$ cat src/rtl/ibex_pkg.sv
// Shared definitions for the register-file write-back arbiter.
package ibex_pkg;

    localparam int unsigned ADDR_WIDTH   = 5;
    localparam int unsigned ADDR_WIDTH_E = 4;

    typedef enum logic {
        RfWbIdle     = 1'b0,
        RfWbLoadPend = 1'b1
    } rf_wb_state_e;

    // Number of significant register-address bits (RV32E has 16 registers).
    function automatic int unsigned rf_addr_width(bit rv32e);
        return rv32e ? ADDR_WIDTH_E : ADDR_WIDTH;
    endfunction

endpackage

$ cat src/rtl/ibex_rf_fwd_reg.sv
// One-entry forward register: holds the last register-file write for one
// cycle and overrides the raw read data on both read ports while the latch
// file cannot yet show the new value.
module ibex_rf_fwd_reg #(
    parameter int unsigned AW        = 5,
    parameter int unsigned DataWidth = 32
) (
    input  logic                 clk_i,
    input  logic                 rst_ni,
    input  logic                 we_i,
    input  logic [4:0]           waddr_i,
    input  logic [DataWidth-1:0] wdata_i,
    input  logic [4:0]           raddr_a_i,
    input  logic [4:0]           raddr_b_i,
    input  logic [DataWidth-1:0] rf_rdata_a_i,
    input  logic [DataWidth-1:0] rf_rdata_b_i,
    output logic [DataWidth-1:0] rdata_a_o,
    output logic [DataWidth-1:0] rdata_b_o
);

    logic                 r_fwd_v;
    logic [4:0]           r_fwd_addr;
    logic [DataWidth-1:0] r_fwd_data;
    logic                 w_hit_a;
    logic                 w_hit_b;

    // Capture every cycle's write, so the entry is valid exactly one cycle.
    always_ff @(posedge clk_i or negedge rst_ni) begin
        if (!rst_ni) begin
            r_fwd_v    <= 1'b0;
            r_fwd_addr <= '0;
            r_fwd_data <= '0;
        end else begin
            r_fwd_v    <= we_i;
            r_fwd_addr <= waddr_i;
            r_fwd_data <= wdata_i;
        end
    end

    assign w_hit_a = r_fwd_v && (r_fwd_addr[AW-1:0] == raddr_a_i[AW-1:0])
                             && (raddr_a_i[AW-1:0] != '0);
    assign w_hit_b = r_fwd_v && (r_fwd_addr[AW-1:0] == raddr_b_i[AW-1:0])
                             && (raddr_b_i[AW-1:0] != '0);

    assign rdata_a_o = w_hit_a ? r_fwd_data : rf_rdata_a_i;
    assign rdata_b_o = w_hit_b ? r_fwd_data : rf_rdata_b_i;

endmodule

$ cat src/rtl/ibex_rf_wb_arbiter.sv
// Write-back arbiter in front of the latch register file: merges execute
// results with late load data (load wins), tracks the single outstanding
// load destination for RAW/WAW hazards and forwards the last write.
module ibex_rf_wb_arbiter
    import ibex_pkg::*;
#(
    parameter bit          RV32E     = 1'b0,
    parameter int unsigned DataWidth = 32
) (
    input  logic                 clk_i,
    input  logic                 rst_ni,
    input  logic                 ex_we_i,
    input  logic [4:0]           ex_waddr_i,
    input  logic [DataWidth-1:0] ex_wdata_i,
    output logic                 ex_ready_o,
    input  logic                 lsu_issue_i,
    input  logic [4:0]           lsu_rd_i,
    output logic                 lsu_issue_ready_o,
    input  logic                 lsu_rvalid_i,
    input  logic [DataWidth-1:0] lsu_rdata_i,
    input  logic                 lsu_err_i,
    input  logic [4:0]           raddr_a_i,
    input  logic [4:0]           raddr_b_i,
    input  logic [DataWidth-1:0] rf_rdata_a_i,
    input  logic [DataWidth-1:0] rf_rdata_b_i,
    output logic [DataWidth-1:0] rdata_a_o,
    output logic [DataWidth-1:0] rdata_b_o,
    output logic                 stall_raw_o,
    output logic                 rf_we_o,
    output logic [4:0]           rf_waddr_o,
    output logic [DataWidth-1:0] rf_wdata_o
);

    localparam int unsigned AW = rf_addr_width(RV32E);

    rf_wb_state_e r_state, w_state_d;
    logic [4:0]   r_pend_rd, w_pend_rd_d;
    logic         w_pend;
    logic         w_rsp;
    logic         w_rsp_ok;
    logic         w_pend_nz;
    logic         w_waw;

    assign w_pend    = (r_state == RfWbLoadPend);
    // A response only counts while a load is outstanding; stray ones after
    // a reset are dropped.
    assign w_rsp     = w_pend && lsu_rvalid_i;
    assign w_rsp_ok  = w_rsp && !lsu_err_i;
    assign w_pend_nz = (r_pend_rd[AW-1:0] != '0);
    assign w_waw     = w_pend && !lsu_rvalid_i
                     && (ex_waddr_i[AW-1:0] == r_pend_rd[AW-1:0]);

    assign ex_ready_o        = !w_rsp_ok && !w_waw;
    assign lsu_issue_ready_o = !w_pend || lsu_rvalid_i;
    assign stall_raw_o       = w_pend && !lsu_rvalid_i && w_pend_nz
                             && ((raddr_a_i[AW-1:0] == r_pend_rd[AW-1:0])
                              || (raddr_b_i[AW-1:0] == r_pend_rd[AW-1:0]));

    // State and pending destination register.
    always_ff @(posedge clk_i or negedge rst_ni) begin
        if (!rst_ni) begin
            r_state   <= RfWbIdle;
            r_pend_rd <= '0;
        end else begin
            r_state   <= w_state_d;
            r_pend_rd <= w_pend_rd_d;
        end
    end

    // Next state: a response with a same-cycle issue keeps the FSM pending.
    always_comb begin
        w_state_d   = r_state;
        w_pend_rd_d = r_pend_rd;
        case (r_state)
            RfWbIdle: begin
                if (lsu_issue_i) begin
                    w_state_d   = RfWbLoadPend;
                    w_pend_rd_d = lsu_rd_i;
                end
            end
            RfWbLoadPend: begin
                if (lsu_rvalid_i) begin
                    if (lsu_issue_i) begin
                        w_pend_rd_d = lsu_rd_i;
                    end else begin
                        w_state_d = RfWbIdle;
                    end
                end
            end
            default: w_state_d = RfWbIdle;
        endcase
    end

    // Write mux: load data first, then an accepted execute result; x0 never.
    always_comb begin
        rf_we_o    = 1'b0;
        rf_waddr_o = ex_waddr_i;
        rf_wdata_o = ex_wdata_i;
        if (w_rsp_ok) begin
            rf_we_o    = w_pend_nz;
            rf_waddr_o = r_pend_rd;
            rf_wdata_o = lsu_rdata_i;
        end else if (ex_we_i && ex_ready_o && (ex_waddr_i[AW-1:0] != '0)) begin
            rf_we_o = 1'b1;
        end
    end

    ibex_rf_fwd_reg #(
        .AW        (AW),
        .DataWidth (DataWidth)
    ) u_fwd (
        .clk_i        (clk_i),
        .rst_ni       (rst_ni),
        .we_i         (rf_we_o),
        .waddr_i      (rf_waddr_o),
        .wdata_i      (rf_wdata_o),
        .raddr_a_i    (raddr_a_i),
        .raddr_b_i    (raddr_b_i),
        .rf_rdata_a_i (rf_rdata_a_i),
        .rf_rdata_b_i (rf_rdata_b_i),
        .rdata_a_o    (rdata_a_o),
        .rdata_b_o    (rdata_b_o)
    );

endmodule

$ cat config.mk
export PLATFORM = asap7
export DESIGN_NAME = ibex_rf_wb_arbiter
export DESIGN_NICKNAME = d
export VERILOG_FILES = /design/src/rtl/ibex_pkg.sv /design/src/rtl/ibex_rf_fwd_reg.sv /design/src/rtl/ibex_rf_wb_arbiter.sv
export SDC_FILE = /design/constraint.sdc
export NUM_CORES = 1
export LEC_CHECK = 0
export BUFFER_PORTS_ARGS = -buffer_cell BUFx2_ASAP7_75t_R
export CORE_MARGIN = 2.5
export CORE_UTILIZATION = 35
export CORNER = BC
export DETAILED_ROUTE_END_ITERATION = 6
export HOLD_SLACK_MARGIN = 3.0
export PLACE_DENSITY_LB_ADDON = 0.1
export SLEW_MARGIN = 25
export SYNTH_ARGS = -nofsm -noshare
export SYNTH_HDL_FRONTEND = slang
export SYNTH_SLANG_ARGS = --single-unit
$ cat constraint.sdc
# times in ps, capacitances in fF
create_clock -name clk_i -period 369 [get_ports clk_i]
set_input_delay 36.9 -clock clk_i [delete_from_list [all_inputs] [get_ports clk_i]]
set_output_delay 36.9 -clock clk_i [all_outputs]
set_load 2 [all_outputs]
Word-level counts from Yosys, hierarchy flattened
Cells that the tools add are included.
- flip-flop bits (word level): 44
- bits of input ports: 154
- word-level logic and storage cells: 48
- output and inout bits: 105
- bitwise operators: 1
- eq/ne operators: 6
- reduce and logical (&&, ||, !) cells: 24
- multiplexer cells: 12
- operators by type and width (operator ; number):
    $mux W32 ; 3
    $eq A5 B5 Y1 ; 5
    $reduce_bool A5 Y1 ; 4
    $mux W5 ; 3
    $logic_and A1 B1 Y1 ; 13
    $pmux W5 S2 ; 1
    $logic_not A1 Y1 ; 5
    $mux W1 ; 4
    $logic_or A1 B1 Y1 ; 2
    $ne A2 B2 Y1 const B ; 1
    $pmux W1 S2 ; 1
    $not A1 Y1 ; 1

Longest topological paths before layout
Gate-level depths: netlist (run 1).
- word-level depth: 9
- mapped depth: 5
- gate-level depth less buffers: 4

Hierarchy
A second synthesis (run 1) with hierarchy kept.
- cell total of the unflattened synthesis: 370
- area, all modules: 48.216 sq um
- by module, submodules not included (module ; area an instance (sq um) ; times used ; sequential area each (sq um) ; cells an instance):
    ibex_rf_fwd_reg ; 32.995 ; 1 ; 14.405 ; 235
    ibex_rf_wb_arbiter ; 15.222 ; 1 ; 2.274 ; 135

Worst setup path before layout (run 1)
OpenSTA, ideal clock, no wires.
- path type: register to output
- start: reg u_fwd.r_fwd_addr[2]
- end: out rdata_a_o[10]
- arrival: 158.7 ps
- required time: 332.1 ps
- buffers on the path: 1
- setup slack: 173.4 ps
- stages on the path, launching flop included: 6
- path through: DFFASRHQNx1 XOR2x2 AND5x2 BUFx3 AND3x1 AO21x2
- cells in the longest elaborated chain, start to end: 4
- ends and longest elaborated chain (element ; line ; text):
    start, declared ; ibex_rf_fwd_reg.sv:22 ; logic [4:0] r_fwd_addr;
    start signal, assigned ; ibex_rf_fwd_reg.sv:35 ; r_fwd_addr <= waddr_i;
    $eq A5 B5 Y1 ; ibex_rf_fwd_reg.sv:40 ; assign w_hit_a = r_fwd_v && (r_fwd_addr[AW-1:0] == raddr_a_i[AW-1:0])
    $logic_and A1 B1 Y1 ; ibex_rf_fwd_reg.sv:40 ;
    $logic_and A1 B1 Y1 ; ibex_rf_fwd_reg.sv:41 ; && (raddr_a_i[AW-1:0] != '0);
    $mux W32 ; ibex_rf_fwd_reg.sv:45 ; assign rdata_a_o = w_hit_a ? r_fwd_data : rf_rdata_a_i;
    end, declared ; ibex_rf_wb_arbiter.sv:26 ; output logic [DataWidth-1:0] rdata_a_o,
No other way between the ends.

Worst setup path in the final report (run 1)
- start: reg u_fwd.r_fwd_addr[0]
- end: out rdata_b_o[1]
- cells in the longest elaborated chain, start to end: 4
- ends and longest elaborated chain (element ; line ; text):
    $eq A5 B5 Y1 ; ibex_rf_fwd_reg.sv:42 ; assign w_hit_b = r_fwd_v && (r_fwd_addr[AW-1:0] == raddr_b_i[AW-1:0])
    $logic_and A1 B1 Y1 ; ibex_rf_fwd_reg.sv:42 ;
    $logic_and A1 B1 Y1 ; ibex_rf_fwd_reg.sv:43 ; && (raddr_b_i[AW-1:0] != '0);
    $mux W32 ; ibex_rf_fwd_reg.sv:46 ; assign rdata_b_o = w_hit_b ? r_fwd_data : rf_rdata_b_i;
    end, declared ; ibex_rf_wb_arbiter.sv:27 ; output logic [DataWidth-1:0] rdata_b_o,
No other way between the ends.

==> flow_metrics.py, run 1 <==
metrics = {
    "power_and_ir_drop": {
        "swShare": 0.340,
        "p_sw_mw": 0.171,
        "p_int_mw": 0.332,
        "clkPwrFrac": 0.227,
        "powerDensity_nw_per_um2": 7350,
        "finalPower_mw": 0.503,
        "max-vdd-ir-drop_mv": 2.49,
        "power.leakage_nw": 35.9,
        "p_comb_frac": 0.419,
        "seqPwrFrac": 0.354,
    },
    "clocking": {
        "cts_tree": "built",
        "cts_max_level": 2,
        "cts_resized": 0,
        "clk_path_buf_depth": 2,
        "clock_sinks": 44,
        "cts_setup_buffers": 0,
        "postCtsHoldBufs": 0,
        "cts_buffers": 5,
        "clk_latency_ps": 43,
        "clockRootBuffer": "BUFx4",
        "clk_pin_slew_ps": 20,
    },
    "floorplan": {
        "coreArea_um2": 130,
        "initial_utilization": 0.360,
        "row_count": 42,
        "die_x_um": 16.6,
        "ios": 259,
        "die-area_um2": 275,
        "die_height_um": 16.6,
    },
    "placement": {
        "gp_congestion": 0.550,
        "placed_area_um2": 67.5,
        "dp_hpwl_um": 1620,
        "io_buffers": 258,
        "place_inst": 728,
        "post-place-ws_ps": 82.4,
    },
    "logic_synthesis": {
        "async_flop_share": 1.00,
        "seq_area_frac_synth": 0.355,
        "synth.cell_area_um2": 47.0,
        "netlist.top_cell.by_area": "DFFASRHQNx1",
        "ys_types": 32,
        "netlist_instances": 368,
        "synth.top_cells.by_area": "DFFASRHQNx1 (35%), AO21x1 (15%), AND3x1 (12%), AND2x2 (6.0%), XOR2x2 (4.8%)",
        "ys_ff_latch": 44,
        "yosys_most_used_dff": "DFFASRHQNx1",
        "synth_area_per_cell_um2": 0.128,
        "yosys.area.top_type_share": 0.355,
        "synth_warnings": 1,
    },
    "min_path": {
        "hp-class": "primary input to flip-flop",
    },
    "worst_setup_path": {
        "crit_chain": "XOR2x2 -> AND5x2 -> NAND2x2 -> AO21x2 -> BUFx2",
        "crit_path_end_kind": "output port",
        "crit_fanout": 33,
        "r2r_slack_ps": 156,
        "critical_path.startpoint_type": "flip-flop",
        "cpMaxStageDelayCell": "AND5x2",
        "cp_slowest_stage_delay_ps": 56,
        "crit_arrival_ps": 311,
        "critPathKind": "flip-flop to output port",
        "required_ps": 332,
        "crit_buf_inv": 1,
        "critPathTopFamily": "simple AND/OR/NAND/NOR gates",
    },
    "drt": {
        "dr.pass1.iters": 4,
        "m4WireLength_um": 353,
        "via_per_inst": 6.24,
        "wire_per_inst_um": 2.57,
        "drc_errors": 0,
        "wl_m2_um": 560,
        "routed-wl-m3_um": 765,
        "postRouteWirelength_um": 1890,
        "ant_nets": 0,
        "dr.first_iter.drc_count": 118,
        "vias": 4594,
    },
    "timing": {
        "slew_headroom": 0.529,
        "grt_setup_unrepaired": "false",
        "tightest_slew_ps": 151,
        "whs_ps": 5.56,
        "clock_skew_ps": 2.96,
        "post-route-min-period_ps": 348,
        "drv_slew": 0,
        "finalWorstSetupSlack_ps": 20.8,
        "finalSetupViolCount": 0,
        "max_freq_mhz": 2870,
        "finalHoldViolCount": 0,
        "final.period_utilization": 0.944,
        "fin_setup_tns_ps": 0,
    },
    "cells_and_area": {
        "syn_to_final_growth_pct": 45.6,
        "layout_common_cells": "BUFx2 (259), AO21x1 (79), AND3x1 (64)",
        "layout-drive-gt1-share": 0.538,
        "layout_commonest_cell": "BUFx2",
        "fin_cells": 736,
        "final_util": 0.525,
        "diodes": 0,
        "design_area_um2": 68.4,
        "layout.nets": 805,
    },
    "global_route": {
        "grt_pass1_vias": 4511,
        "overflow": 0,
        "grt_max_degree": 45,
        "grt_pass1_wl_um": 2700,
        "grt_use_total": 0.0796,
    },
    "run_status": {
        "status": "finished clean",
    },
    "run": {
        "cap_violations": 0,
    },
}
layer usage:
| layer | up-vias | global-route usage |
|---|---|---|
| M1 | 1763 | - |
| M4 | 147 | 0.0728 |
| M6 | 0 | 0 |
| M5 | 2 | 0.0532 |
| M7 | - | 0 |
| M3 | 390 | 0.141 |
| M2 | 2292 | 0.131 |
final timing paths:
kind	from	to	depth (start not counted)
max in group asynchronous	rst_ni	u_fwd.r_fwd_data[0]$_DFF_PN0_	1
hold reg to reg	r_pend_rd[3]$_DFFE_PN0P_	u_fwd.r_fwd_addr[3]$_DFF_PN0_	1
min in group asynchronous	rst_ni	u_fwd.r_fwd_data[26]$_DFF_PN0_	1
setup reg to reg	r_state$_DFF_PN0_	u_fwd.r_fwd_addr[2]$_DFF_PN0_	4
hold / removal	ex_wdata_i[14]	u_fwd.r_fwd_data[14]$_DFF_PN0_	2
setup / recovery	u_fwd.r_fwd_addr[0]$_DFF_PN0_	rdata_b_o[1]	5
cell type report:
class                   instances  area [µm²]
inverters                      34        1.49
clock inverters                 1      0.0729
clock buffers                   7       0.816
tie cells                      44        1.92
well taps                      84        2.45
repair buffers                263        19.2
fillers                       727        62.0
multi-input cells             259        25.7
flip-flops and latches         44        16.7
logic make-up (layout without fill, tap and decap cells):
logic type | after synthesis | in the layout | synth area share
xor gates and xnor gates | 20 | 20 | 0.0701
buffers and inverters | 64 | 305 | 0.0962
and+or+nand+nor | 122 | 122 | 0.243
other | 1 | 44 | 0.000931
DFF | 44 | 44 | 0.355
AOI/OAI and AO/OA | 117 | 117 | 0.235
flip-flops by register name (all words and copies together) (netlist names):
name / count
r_state: 1
u_fwd.r_fwd_v: 1
r_pend_rd: 5
u_fwd.r_fwd_addr: 5
u_fwd.r_fwd_data: 32
power groups by stage:
stage               logic, mW  clock network, mW  registers, mW
finish                  0.211              0.114          0.178
global route            0.221              0.122          0.179
CTS                     0.213              0.117          0.178
detailed placement      0.213                  0          0.182
global placement        0.212                  0          0.182
floorplan               0.135                  0          0.174
cell usage after synthesis, drive strengths merged (2+ instances only):
| library cell | n |
|---|---|
| OA21 | 8 |
| AOI21 | 2 |
| INV | 34 |
| OAI21 | 5 |
| OR4 | 3 |
| AO21 | 98 |
| BUF | 30 |
| AND2 | 32 |
| AND5 | 4 |
| DFFASRHQN | 44 |
| XOR2 | 18 |
| AND3 | 64 |
| XNOR2 | 2 |
| NAND2 | 13 |
(Power assumes the default switching activity.)
==> inputs of run 2 (changes only) <==
CORE_ASPECT_RATIO = 0.9   (was not set)
CORE_UTILIZATION = 43   (was 35)
==> flow_metrics.py, run 2 (same netlist as run 1, synthesis figures left out) <==
metrics = {
    "global_route": {
        "grt_pass1_vias": 4415,
        "grt_pass1_wl_um": 2630,
        "grt_use_total": 0.0879,
        "overflow": 0,
        "grt_max_degree": 45,
    },
    "drt": {
        "postRouteWirelength_um": 1850,
        "drc_errors": 0,
        "dr.first_iter.drc_count": 109,
        "ant_nets": 0,
        "dr.pass1.iters": 4,
        "wire_per_inst_um": 2.56,
        "via_per_inst": 6.36,
        "vias": 4583,
    },
    "power_and_ir_drop": {
        "powerDensity_nw_per_um2": 7300,
        "power.leakage_nw": 35.8,
        "finalPower_mw": 0.496,
        "max-vdd-ir-drop_mv": 2.48,
    },
    "worst_setup_path": {
        "critPathKind": "flip-flop to output port",
        "r2r-end": "u_fwd.r_fwd_data[5]$_DFF_PN0_",
        "required_ps": 332,
        "crit_path_end_kind": "output port",
        "crit_arrival_ps": 290,
        "r2r-start": "r_state$_DFF_PN0_",
        "r2r_slack_ps": 159,
        "critical_path.startpoint_type": "flip-flop",
        "worstRegToRegCells": 3,
        "crit_fanout": 33,
    },
    "cells_and_area": {
        "regMostFlops": "u_fwd.r_fwd_data",
        "top_regs": "u_fwd.r_fwd_data x32, r_pend_rd x5, u_fwd.r_fwd_addr x5",
        "final_util": 0.655,
        "nFillCells": 592,
        "diodes": 0,
        "layout.nets": 804,
        "design_area_um2": 67.9,
        "syn_to_final_growth_pct": 44.4,
        "fin_cells": 721,
        "largest_reg_flops": 32,
        "layout_commonest_cell": "BUFx2",
        "layout_common_cells": "BUFx2 (260), AO21x1 (79), AND3x1 (64)",
        "layout-drive-gt1-share": 0.538,
    },
    "timing": {
        "whs_ps": 7.34,
        "finalWorstSetupSlack_ps": 41.8,
        "finalHoldViolCount": 0,
        "slew_headroom": 0.420,
        "drv_slew": 0,
        "tightest_slew_ps": 186,
        "clock_skew_ps": 1.89,
        "grt_setup_unrepaired": "false",
        "finalSetupViolCount": 0,
        "max_freq_mhz": 3060,
        "fin_setup_tns_ps": 0,
        "final.period_utilization": 0.887,
        "post-route-min-period_ps": 327,
    },
    "clocking": {
        "clk_pin_slew_ps": 18,
        "clk_latency_ps": 41,
        "clock_sinks": 44,
        "cts_buffers": 5,
        "clk_path_buf_depth": 2,
        "cts_setup_buffers": 0,
        "cts_max_level": 2,
        "cts_resized": 0,
        "cts_tree": "built",
        "clockRootBuffer": "BUFx4",
        "postCtsHoldBufs": 0,
    },
    "run": {
        "cap_violations": 0,
    },
    "floorplan": {
        "die-area_um2": 239,
        "initial_utilization": 0.454,
        "ios": 259,
        "die_height_um": 14.9,
        "row_count": 35,
        "die_x_um": 16.0,
        "coreArea_um2": 104,
    },
    "placement": {
        "place_inst": 713,
        "gp_congestion": 0.544,
        "io_buffers": 258,
        "placed_area_um2": 67.0,
        "post-place-ws_ps": 86.7,
        "dp_hpwl_um": 1590,
    },
    "min_path": {
        "hp-start": "lsu_rd_i[2]",
        "hp-class": "primary input to flip-flop",
        "hold_path_depth": 2,
        "min_to": "r_pend_rd[2]$_DFFE_PN0P_",
    },
    "run_status": {
        "status": "finished clean",
    },
}
run 2: changes by cell type in the layout (fill, tap and decap cells not counted):
cell,previous run,this run
BUFx8,0,1
BUFx12,1,0
BUFx2,259,260
INVx3,1,0
BUFx3,5,4
run 2: layer usage:
metal / wire length, µm / global-route usage / part of all wire
M2: 584 / 0.157 / 0.32
M3: 690 / 0.141 / 0.37
M4: 319 / 0.0741 / 0.17
M5: 250 / 0.0715 / 0.14
M6: 0 / 0 / 0
M7: 0 / 0 / 0
run 2: worst max-delay path, stage by stage (launching register included):
cell and delay, ps:
DFFASRHQNx1 48, XOR2x2 29, AND5x2 55, NAND2x2 48, AO21x2 32, BUFx2 16
run 2: area by class of cell:
type	count	area, µm²	share of cell area
Clock buffer	8	0.831	0.0122
Inverter	34	1.49	0.0219
Multi-Input combinational cell	259	25.7	0.379
Sequential cell	44	16.7	0.246
Tap cell	70	2.04	0.0301
Tie cell	44	1.92	0.0284
Timing Repair Buffer	262	19.2	0.282
run 2: worst max path at each step:
stage,endpoint,slack [ps],from,depth (start not counted)
2_1_floorplan,rdata_a_o[10],173,u_fwd.r_fwd_addr[2]$_DFF_PN0_,5
3_3_place_gp,rdata_b_o[1],89,raddr_b_i[0],6
3_5_place_dp,rdata_b_o[0],87,raddr_b_i[0],6
4_1_cts,rdata_b_o[0],42,u_fwd.r_fwd_addr[3]$_DFF_PN0_,5
5_1_grt,rdata_b_o[27],31,u_fwd.r_fwd_addr[3]$_DFF_PN0_,5
6_report,rdata_b_o[27],42,u_fwd.r_fwd_addr[0]$_DFF_PN0_,5
run 2: report_power, final:
part           switching (mW)  internal, mW
registers              0.0151         0.164
clock network          0.0541        0.0516
logic                  0.0982         0.113
total                   0.167         0.328
